--- src/rtl/fetch_stage.sv ---
// Instruction-fetch stage: owns the PC, drives the instruction memory
// and loads the IF/ID register, with stall, redirect and fault handling.
module fetch_stage #(
  parameter int                   PC_WIDTH  = 32,
  parameter logic [PC_WIDTH-1:0]  RESET_PC  = '0,
  parameter int unsigned          MEM_DEPTH = 128
) (
  input  logic                clk,
  input  logic                rst,
  input  logic                stall,
  input  logic                branch_taken,
  input  logic [PC_WIDTH-1:0] branch_target,
  output logic [PC_WIDTH-1:0] imem_addr,
  input  logic [31:0]         imem_data,
  output logic [31:0]         if_id_instr,
  output logic [PC_WIDTH-1:0] if_id_npc,
  output logic                if_id_valid,
  output logic                fetch_fault,
  output logic [31:0]         fetch_count
);

  typedef struct packed {
    logic [31:0]         instr;
    logic [PC_WIDTH-1:0] npc;
    logic                valid;
  } if_id_t;

  localparam logic [PC_WIDTH:0] DEPTH =
    (PC_WIDTH + 1)'(MEM_DEPTH);

  logic [PC_WIDTH-1:0] pc_q, pc_d;
  if_id_t              if_id_q, if_id_d;
  logic                fault_q, fault_d;
  logic [31:0]         count_q, count_d;

  logic                in_range;
  logic [PC_WIDTH-1:0] pc_inc;
  logic                do_fault;
  logic                do_branch;
  logic                do_stall;

  assign in_range  = {1'b0, pc_q} < DEPTH;
  assign pc_inc    = pc_q + PC_WIDTH'(1);

  // Fault beats redirect, redirect beats stall.
  assign do_fault  = fault_q;
  assign do_branch = !fault_q && branch_taken;
  assign do_stall  = !fault_q && !branch_taken
                     && stall;

  always_comb begin
    pc_d    = pc_q;
    if_id_d = if_id_q;
    fault_d = fault_q;
    count_d = count_q;
    unique case (1'b1)
      do_fault: begin
        if_id_d = '0;
      end
      do_branch: begin
        pc_d    = branch_target;
        if_id_d = '0;
      end
      do_stall: begin
      end
      default: begin
        if (in_range) begin
          if_id_d.instr = imem_data;
          if_id_d.npc   = pc_inc;
          if_id_d.valid = 1'b1;
          pc_d          = pc_inc;
          count_d       = count_q + 32'd1;
        end else begin
          fault_d = 1'b1;
          if_id_d = '0;
        end
      end
    endcase
  end

  always_ff @(posedge clk) begin
    if (rst) begin
      pc_q    <= RESET_PC;
      if_id_q <= '0;
      fault_q <= 1'b0;
      count_q <= '0;
    end else begin
      pc_q    <= pc_d;
      if_id_q <= if_id_d;
      fault_q <= fault_d;
      count_q <= count_d;
    end
  end

  assign imem_addr   = pc_q;
  assign if_id_instr = if_id_q.instr;
  assign if_id_npc   = if_id_q.npc;
  assign if_id_valid = if_id_q.valid;
  assign fetch_fault = fault_q;
  assign fetch_count = count_q;

endmodule

--- config.mk ---
export PLATFORM = asap7
export DESIGN_NAME = fetch_stage
export DESIGN_NICKNAME = d
export VERILOG_FILES = /design/src/rtl/fetch_stage.sv
export SDC_FILE = /design/constraint.sdc
export NUM_CORES = 1
export LEC_CHECK = 0
export BUFFER_PORTS_ARGS = -buffer_cell BUFx2_ASAP7_75t_R
export CAP_MARGIN = 15
export CORE_MARGIN = 1
export CORE_UTILIZATION = 47
export CORNER = WC
export DETAILED_ROUTE_END_ITERATION = 16
export GPL_TIMING_DRIVEN = 1
export PLACE_DENSITY = 0.83
export SETUP_SLACK_MARGIN = 5.0
export SKIP_LAST_GASP = 1
export SYNTH_ARGS = -nofsm -noshare
export SYNTH_HDL_FRONTEND = slang
export SYNTH_SLANG_ARGS = --single-unit
--- constraint.sdc ---
# times in ps, capacitances in fF
create_clock -name clk -period 530 [get_ports clk]
set_input_delay 53 -clock clk [delete_from_list [all_inputs] [get_ports clk]]
set_output_delay 53 -clock clk [all_outputs]
set_load 0.5 [all_outputs]
==> flow_metrics.py, run 1 <==
metrics = {
    "route": {
        "vias": 5713,
        "wirelength_microns": 1620,
        "routed_via_density": 6.19,
        "route.detailed.drc": 0,
        "first_pass_iters": 3,
        "ant_nets": 0,
        "routedWlPerCell_microns": 1.75,
        "drt-initial-drc-count": 122,
    },
    "sta": {
        "fin_crit_ps": 521,
        "slew_violations": 0,
        "rsz0062_at_grt": "yes",
        "finalCritPeriodShare_pct": 98.2,
        "hold_ws_ps": 7.09,
        "tightest_slew_ps": 215,
        "finalHoldViolCount": 0,
        "fin_skew_ps": 8.17,
        "fmax_mhz": 1920,
        "setup_viol": 0,
        "relSlewSlack_pct": 32.8,
    },
    "global_routing": {
        "grtUsagem3_pct": 16.7,
        "grt_max_degree": 64,
        "grt_use_m4_pct": 4.02,
        "grt_pass1_wl_microns": 2530,
        "grt_use_m2_pct": 19.9,
        "grt.busiest_layer": "M2",
        "grt_pass1_vias": 5419,
        "gr-usage-all-layers_pct": 9.01,
        "overflow": 0,
    },
    "layout": {
        "fin_util_pct": 58.1,
        "layout.nets": 892,
        "area_growth_syn_to_layout_pct": 22.0,
        "multi_input_area_sq_um": 36.1,
        "n_antenna_cell": 0,
        "final_cell_area_sq_um": 93.9,
        "fillers": 904,
        "seqCellArea_sq_um": 30.9,
        "drive_gt1_share_pct": 48.6,
    },
    "setup_path": {
        "cp_max_fo": 6,
        "r2r-start": "fetch_count[10]",
        "crit_path_start_kind": "flop",
        "arrival_ps": 597,
        "timing_worst_setup_path_type": "flop to flop",
        "rr_endpoint": "fetch_count[27]",
        "crit_buf_inv": 1,
        "cp.required_ps": 606,
        "cpLargestDelayFamily": "simple AND/OR/NAND/NOR gates",
        "critPathCaptureType": "flop",
        "crit_path_frequent_cell": "OR5x2",
        "cp_slowest_stage_delay_ps": 99,
        "crit_chain": "OR4x1 > OR3x1 > OR5x2 > OR5x2 > BUFx6f > OAI21x1 > AND3x2",
        "regToRegSetupSlack_ps": 9,
        "ff2ff_path_depth": 7,
        "cp_slowest_cell": "OR5x2",
    },
    "hold_path": {
        "min_delay_path_depth": 2,
        "hp-start": "rst",
        "holdCritPathClass": "input pin to flop",
        "hold_end": "fetch_count[12]",
    },
    "logic_synthesis": {
        "ys_types": 31,
        "synthCells": 642,
        "postSynthAreaPerCell_sq_um": 0.120,
        "synth.area.top_cells": "DFFHQNx1, AND2x2, INVx1",
        "ys_warn_count": 1,
        "yosys_register_bits": 106,
        "ys_seq_area_share_pct": 40.2,
        "synth_top_area_cell": "DFFHQNx1",
        "syn_area_sq_um": 77.0,
        "synth_top_area_share_pct": 40.2,
    },
    "flow_run": {
        "max-cap-violations": 0,
    },
    "power": {
        "ir_worst_vdd_mv": 1.77,
        "p_leak_nw": 1330,
        "powerDensity_nw_per_um2": 3850,
        "p_total_mw": 0.362,
    },
    "clock_network": {
        "clk_path_buf_depth": 2,
        "cts_buffers": 9,
        "clock-sinks": 106,
        "ctsRootBufferMaster": "BUFx4",
        "h-tree-depth": 3,
        "clk_latency_ps": 97,
        "cts_tree": "built",
        "clk_transition_reported_paths_ps": 45,
    },
    "placement": {
        "port_buffers": 173,
        "place_congestion": 0.571,
        "place_area_sq_um": 90.9,
        "dp_hpwl_microns": 1250,
    },
    "outcome": {
        "status": "complete, no violations",
    },
    "die": {
        "die_h_microns": 14.8,
        "die_area_sq_um": 219,
        "row_count": 47,
        "die_w_microns": 14.8,
        "pin_count": 198,
        "core-area_sq_um": 162,
        "initial_core_util_pct": 47.6,
    },
}
[worst reg2reg max path, stage by stage (launching register included)]
cell      delay, ps
DFFHQNx1         93
OR4x1            68
OR3x1            49
OR5x2            85
OR5x2            99
BUFx6f           41
OAI21x1          21
AND3x2           44
[cells in the final DEF, fill, tap and decap left out, types with 24 or more instances in the layout]
master,count
NOR2x1,43
TIELOx1,24
OR3x1,25
OA21x2,29
BUFx2,208
DFFHQNx1,106
XNOR2x2,26
AO21x1,46
AND2x2,65
AND3x1,25
INVx1,108
[layer usage]
metal,wire length (microns),up-vias
M2,621,2912
M6,0,0
M4,195,109
M3,701,341
M5,101,0
M1,-,2351
M7,0,-
[worst max-delay path by stage]
stage	from	endpoint	slack (ps)	cells after the start
2_1_floorplan	fetch_count[0]	fetch_count[25]	-28	8
3_3_place_gp	fetch_count[10]	fetch_count[20]	17	7
3_5_place_dp	fetch_count[10]	fetch_count[27]	9	7
4_1_cts	fetch_count[10]	fetch_count[20]	7	7
5_1_grt	fetch_count[8]	fetch_count[25]	2	7
6_report	fetch_count[10]	fetch_count[27]	9	7
[kinds of logic after synthesis]
family,count (synthesis),share of synthesized area [%]
buffers and inverters,176,12.8
other,1,0.0568
AOI/OAI and AO/OA,105,14.0
and+or+nand+nor,228,27.5
DFF,106,40.2
xor gates and xnor gates,26,5.42
[synthesized netlist by cell type, drive strengths merged]
cell type  instances
OR5               10
NOR3               2
NOR2              43
OA22               6
OR4               11
NAND2             11
OA211              7
AO32               1
AOI211             1
AND3              32
BUF               67
OR3               25
TIELO              1
NAND3              2
AND4              11
AO21              46
OA21              29
OAI22              1
OAI21             13
AND2              65
INV              109
DFFHQN           106
XNOR2             26
OR2               16
AO221              1
[area by class of cell]
class | instances | share of cell area, %
clock buffer | 14 | 2.19
timing repair buffer | 215 | 17.1
clock inverter | 2 | 0.155
multi-input combinational | 359 | 38.5
sequential | 106 | 32.9
tie | 24 | 1.12
inverter | 109 | 5.11
tap | 94 | 2.92
[registers in the layout (all words and copies together), names as in the netlist]
| signal | flops |
|---|---|
| fetch_count | 32 |
| fetch_fault | 1 |
| if_id_instr | 32 |
| if_id_npc | 8 |
| if_id_valid | 1 |
| imem_addr | 32 |
[stage by stage]
step | cells | setup WS, ps | TNS, ps
after floorplan | 665 | -27.6 | -185
after global placement | 897 | 17.2 | 0
after detailed placement | 897 | 9.09 | 0
after CTS | 917 | 6.57 | 0
after global routing | 923 | 2.21 | 0
final | 923 | 9.34 | 0
[power breakdown]
group	switching (mW)	total, mW	internal [mW]
Sequential	0.00383	0.194	0.190
Combinational	0.0212	0.0470	0.0248
Clock	0.0597	0.120	0.0604
Total	0.0848	0.362	0.276
[repair_timing]
action,4_1_cts,5_1_grt
hold buffers,3,1
pin swaps,1,7
setup endpoints to repair,1,10
gates resized for setup,0,2
hold endpoints to repair,3,1
cloned,0,1
setup buffers,1,4
Power figures use the tool's default switching activity.
==> inputs of run 2 (changes only) <==
CORE_UTILIZATION = 49   (was 47)
clock period = 580 ps   (was 530 ps; I/O delays follow)
==> flow_metrics.py, run 2 (synthesized netlist as in run 1, its figures left out) <==
metrics = {
    "route": {
        "vias": 5658,
        "wirelength_microns": 1610,
        "first_pass_iters": 3,
        "ant_nets": 0,
        "route.detailed.drc": 0,
        "routedWlPerCell_microns": 1.80,
        "drt-initial-drc-count": 117,
        "routed_via_density": 6.33,
    },
    "clock_network": {
        "clock-sinks": 106,
        "clk_latency_ps": 96,
        "h-tree-depth": 3,
        "clk_path_buf_depth": 2,
        "cts_tree": "built",
        "clk_transition_reported_paths_ps": 43,
        "ctsRootBufferMaster": "BUFx4",
        "post_cts_resize_count": 0,
        "cts_buffers": 9,
    },
    "die": {
        "initial_core_util_pct": 49.7,
        "row_count": 46,
        "die_w_microns": 14.5,
        "die_h_microns": 14.5,
        "die_area_sq_um": 211,
        "core-area_sq_um": 155,
        "pin_count": 198,
    },
    "power": {
        "p_comb_share_pct": 13.4,
        "p_int_mw": 0.239,
        "power.share.switching_pct": 23.8,
        "clkPwrFrac_pct": 30.2,
        "powerDensity_nw_per_um2": 3450,
        "net-switching-power_mw": 0.0753,
        "p_total_mw": 0.316,
        "ir_worst_vdd_mv": 1.55,
        "p_leak_nw": 1280,
        "seq_power_share_pct": 56.4,
    },
    "global_routing": {
        "grt_pass1_wl_microns": 2440,
        "grt_pass1_vias": 5127,
        "gr-usage-all-layers_pct": 8.98,
        "overflow": 0,
        "grt_max_degree": 55,
    },
    "layout": {
        "final_cell_area_sq_um": 91.5,
        "layout.nets": 866,
        "area_growth_syn_to_layout_pct": 18.9,
        "final_common_cell": "BUFx2",
        "layout_common_cells": "BUFx2, INVx1, DFFHQNx1",
        "n_antenna_cell": 0,
        "drive_gt1_share_pct": 46.9,
        "fillers": 843,
    },
    "sta": {
        "fin_tns_setup_ps": 0,
        "relSlewSlack_pct": 40.6,
        "fmax_mhz": 1800,
        "fin_crit_ps": 557,
        "slew_violations": 0,
        "fin_skew_ps": 6.35,
        "finalHoldViolCount": 0,
        "rsz0062_at_grt": "no",
        "setup_viol": 0,
        "finalCritPeriodShare_pct": 96.0,
        "hold_ws_ps": 6.26,
        "tightest_slew_ps": 190,
    },
    "setup_path": {
        "arrival_ps": 634,
        "cp.required_ps": 657,
        "cp_max_fo": 14,
        "critPathCaptureType": "flop",
        "timing_worst_setup_path_type": "flop to flop",
        "crit_path_start_kind": "flop",
    },
    "hold_path": {
        "holdCritPathClass": "input pin to flop",
    },
    "placement": {
        "dp_hpwl_microns": 1220,
        "place_congestion": 0.571,
        "port_buffers": 173,
        "place_area_sq_um": 89.3,
    },
    "outcome": {
        "status": "complete, no violations",
    },
    "flow_run": {
        "max-cap-violations": 0,
    },
}
==> run 2: cell types whose count changed in the layout (fill, tap and decap cells not counted) <==
| cell | before | now |
|---|---|---|
| INVx3 | 3 | 1 |
| BUFx3 | 4 | 1 |
| BUFx4f | 1 | 4 |
| BUFx10 | 0 | 2 |
| BUFx2 | 208 | 183 |
| BUFx24 | 2 | 0 |
==> run 2: path summary, 6_finish.rpt <==
path              cells past startpoint  slack (ps)         endpoint              start
setup / recovery                      7          23  fetch_count[31]    fetch_count[10]
hold / removal                        3           6    imem_addr[17]  branch_target[17]
setup reg to reg                      7          23  fetch_count[31]    fetch_count[10]
hold reg to reg                       1          97  fetch_count[12]    fetch_count[12]
==> run 2: critical path, cell delays in order, from the launching register on <==
cell and delay (ps):
DFFHQNx1 99, OR4x1 69, OR3x1 63, OR5x2 102, OR5x2 96, BUFx6f 42, OAI21x1 21, AND3x2 42
==> run 2: area by class of cell <==
type,count,area (sq um),area share [%]
tie cells,24,1.05,1.15
inverters,109,4.80,5.24
clock buffers,15,1.79,1.96
repair buffers,189,14.1,15.4
multi-input cells,359,36.1,39.5
well taps,92,2.68,2.93
flip-flops and latches,106,30.9,33.8
==> run 2: what timing repair did <==
| action | CTS | global route |
|---|---|---|
| hold buffers | 0 | 2 |
| setup buffers | 0 | 2 |
| endpoints found under the setup margin | 0 | 2 |
| hold endpoints to repair | 0 | 2 |
==> run 2: layer usage <==
layer	track usage, %	vias to the layer above	routed length [microns]
M3	16.2	368	693
M7	0	-	0
M5	3.72	0	89
M4	3.76	102	196
M6	0	0	0
M2	20.6	2890	630
M1	-	2298	-
==> run 2: power groups by stage <==
stage	Combinational (mW)	Sequential, mW	Clock, mW
6_report	0.0423	0.178	0.0953
5_1_grt	0.0445	0.178	0.102
4_1_cts	0.0422	0.178	0.0969
3_5_place_dp	0.0420	0.185	0
3_3_place_gp	0.0419	0.185	0
2_1_floorplan	0.0326	0.184	0
==> run 2: through the flow <==
stage          setup WS [ps]  util, %  cells
2_1_floorplan           22.2        -    665
3_3_place_gp            20.5     57.7    875
3_5_place_dp            13.9     57.7    875
4_1_cts                 8.62     58.8    890
5_1_grt                 11.0     59.1    894
6_report                23.0     59.1    894
==> inputs of run 3 (changes only) <==
CTS_BUF_LIST = BUFx4_ASAP7_75t_R BUFx8_ASAP7_75t_R BUFx16f_ASAP7_75t_R   (was not set)
==> flow_metrics.py, run 3 (synthesized netlist as in run 1, its figures left out) <==
metrics = {
    "hold_path": {
        "holdCritPathClass": "input pin to flop",
    },
    "outcome": {
        "status": "complete, no violations",
    },
    "clock_network": {
        "ctsRootBufferMaster": "BUFx4",
        "clk_transition_reported_paths_ps": 42,
        "clk_path_buf_depth": 2,
        "h-tree-depth": 3,
        "post_cts_resize_count": 0,
        "cts_buffers": 9,
        "clk_latency_ps": 97,
        "cts_tree": "built",
        "clock-sinks": 106,
    },
    "sta": {
        "slew_violations": 0,
        "finalCritPeriodShare_pct": 95.8,
        "setup_viol": 0,
        "tightest_slew_ps": 189,
        "layout_setup_ws_ps": 24.3,
        "rsz0062_at_grt": "no",
        "hold_ws_ps": 7.37,
        "fmax_mhz": 1800,
        "fin_tns_setup_ps": 0,
        "finalHoldViolCount": 0,
        "relSlewSlack_pct": 40.9,
        "fin_skew_ps": 7.14,
        "fin_crit_ps": 556,
    },
    "setup_path": {
        "critPathCaptureType": "flop",
        "arrival_ps": 633,
        "cp.required_ps": 657,
        "cp_max_fo": 14,
        "crit_path_start_kind": "flop",
        "timing_worst_setup_path_type": "flop to flop",
    },
    "global_routing": {
        "gr-usage-all-layers_pct": 9.01,
        "grt_pass1_wl_microns": 2450,
        "overflow": 0,
        "grt_pass1_vias": 5114,
        "grt_max_degree": 55,
    },
    "layout": {
        "layout.nets": 866,
        "n_antenna_cell": 0,
        "area_growth_syn_to_layout_pct": 18.8,
        "drive_gt1_share_pct": 46.9,
        "stdcell_count": 894,
        "layout_common_cells": "BUFx2, INVx1, DFFHQNx1",
        "final_common_cell": "BUFx2",
    },
    "power": {
        "net-switching-power_mw": 0.0746,
        "p_int_mw": 0.237,
        "p_leak_nw": 1280,
        "power.share.switching_pct": 23.8,
        "powerDensity_nw_per_um2": 3420,
        "p_comb_share_pct": 13.5,
        "ir_worst_vdd_mv": 1.42,
        "seq_power_share_pct": 56.9,
        "clkPwrFrac_pct": 29.6,
    },
    "route": {
        "route.detailed.drc": 0,
        "ant_nets": 0,
        "first_pass_iters": 3,
        "routedWlPerCell_microns": 1.80,
        "wirelength_microns": 1610,
        "vias": 5610,
        "routed_via_density": 6.28,
        "drt-initial-drc-count": 94,
    },
    "die": {
        "core-area_sq_um": 155,
        "die_w_microns": 14.5,
        "initial_core_util_pct": 49.7,
        "pin_count": 198,
        "die_h_microns": 14.5,
        "die_area_sq_um": 211,
        "row_count": 46,
    },
    "placement": {
        "port_buffers": 173,
        "place_congestion": 0.571,
        "place_inst": 875,
        "dp_slack_ps": 13.9,
        "dp_hpwl_microns": 1220,
    },
    "flow_run": {
        "max-cap-violations": 0,
    },
}
[run 3: changes by cell type in the layout (fill, tap and decap cells not counted)]
cell,change
BUFx10,-2
BUFx4f,-4
BUFx8,+4
INVx2,+2
[run 3: timing repair]
action,in CTS,in global routing
setup buffers,0,2
endpoints found under the hold margin,0,2
hold buffers,0,2
setup endpoints to repair,0,2
[run 3: worst paths after layout]
kind / from / to / slack, ps / depth (start not counted)
worst min-delay path: branch_target[17] / imem_addr[17] / 7 / 3
worst max register to register: fetch_count[10] / fetch_count[31] / 24 / 7
worst max-delay path: fetch_count[10] / fetch_count[31] / 24 / 7
worst min register to register: fetch_count[12] / fetch_count[12] / 96 / 1
[run 3: per-stage QoR]
stage               instance area, sq um  power (mW)  utilization (%)
detailed placement                  89.3       0.227             57.7
global placement                    89.3       0.227             57.7
CTS                                 91.1       0.314             58.8
floorplan                           78.0       0.217                -
global route                        91.4       0.322             59.0
finish                              91.4       0.313             59.0
[run 3: routing by layer]
metal  vias to the layer above  global-route usage, %  wire, microns
M1                        2298                      -              -
M2                        2840                   20.6            630
M3                         368                   16.2            693
M4                         104                   3.76            195
M5                           0                   3.78             88
M6                           0                      0              0
M7                           -                      0              0
[run 3: power by group through the flow]
stage | Combinational, mW | Clock, mW | Sequential, mW
after floorplan | 0.0326 | 0 | 0.184
after global placement | 0.0419 | 0 | 0.185
after detailed placement | 0.0420 | 0 | 0.185
after CTS | 0.0422 | 0.0942 | 0.178
after global routing | 0.0445 | 0.0994 | 0.178
final | 0.0423 | 0.0925 | 0.178
[run 3: area by class of cell]
cell class,instances,area [sq um]
timing repair buffer,189,14.1
multi-input combinational,359,36.1
sequential,106,30.9
clock buffer,13,1.62
tap,92,2.68
inverter,109,4.80
tie,24,1.05
fill,837,63.5
clock inverter,2,0.117
[run 3: critical path: stages, from the launching register on]
cell and delay, ps:
DFFHQNx1 99, OR4x1 69, OR3x1 63, OR5x2 102
OR5x2 96, BUFx6f 42, OAI21x1 21, AND3x2 42
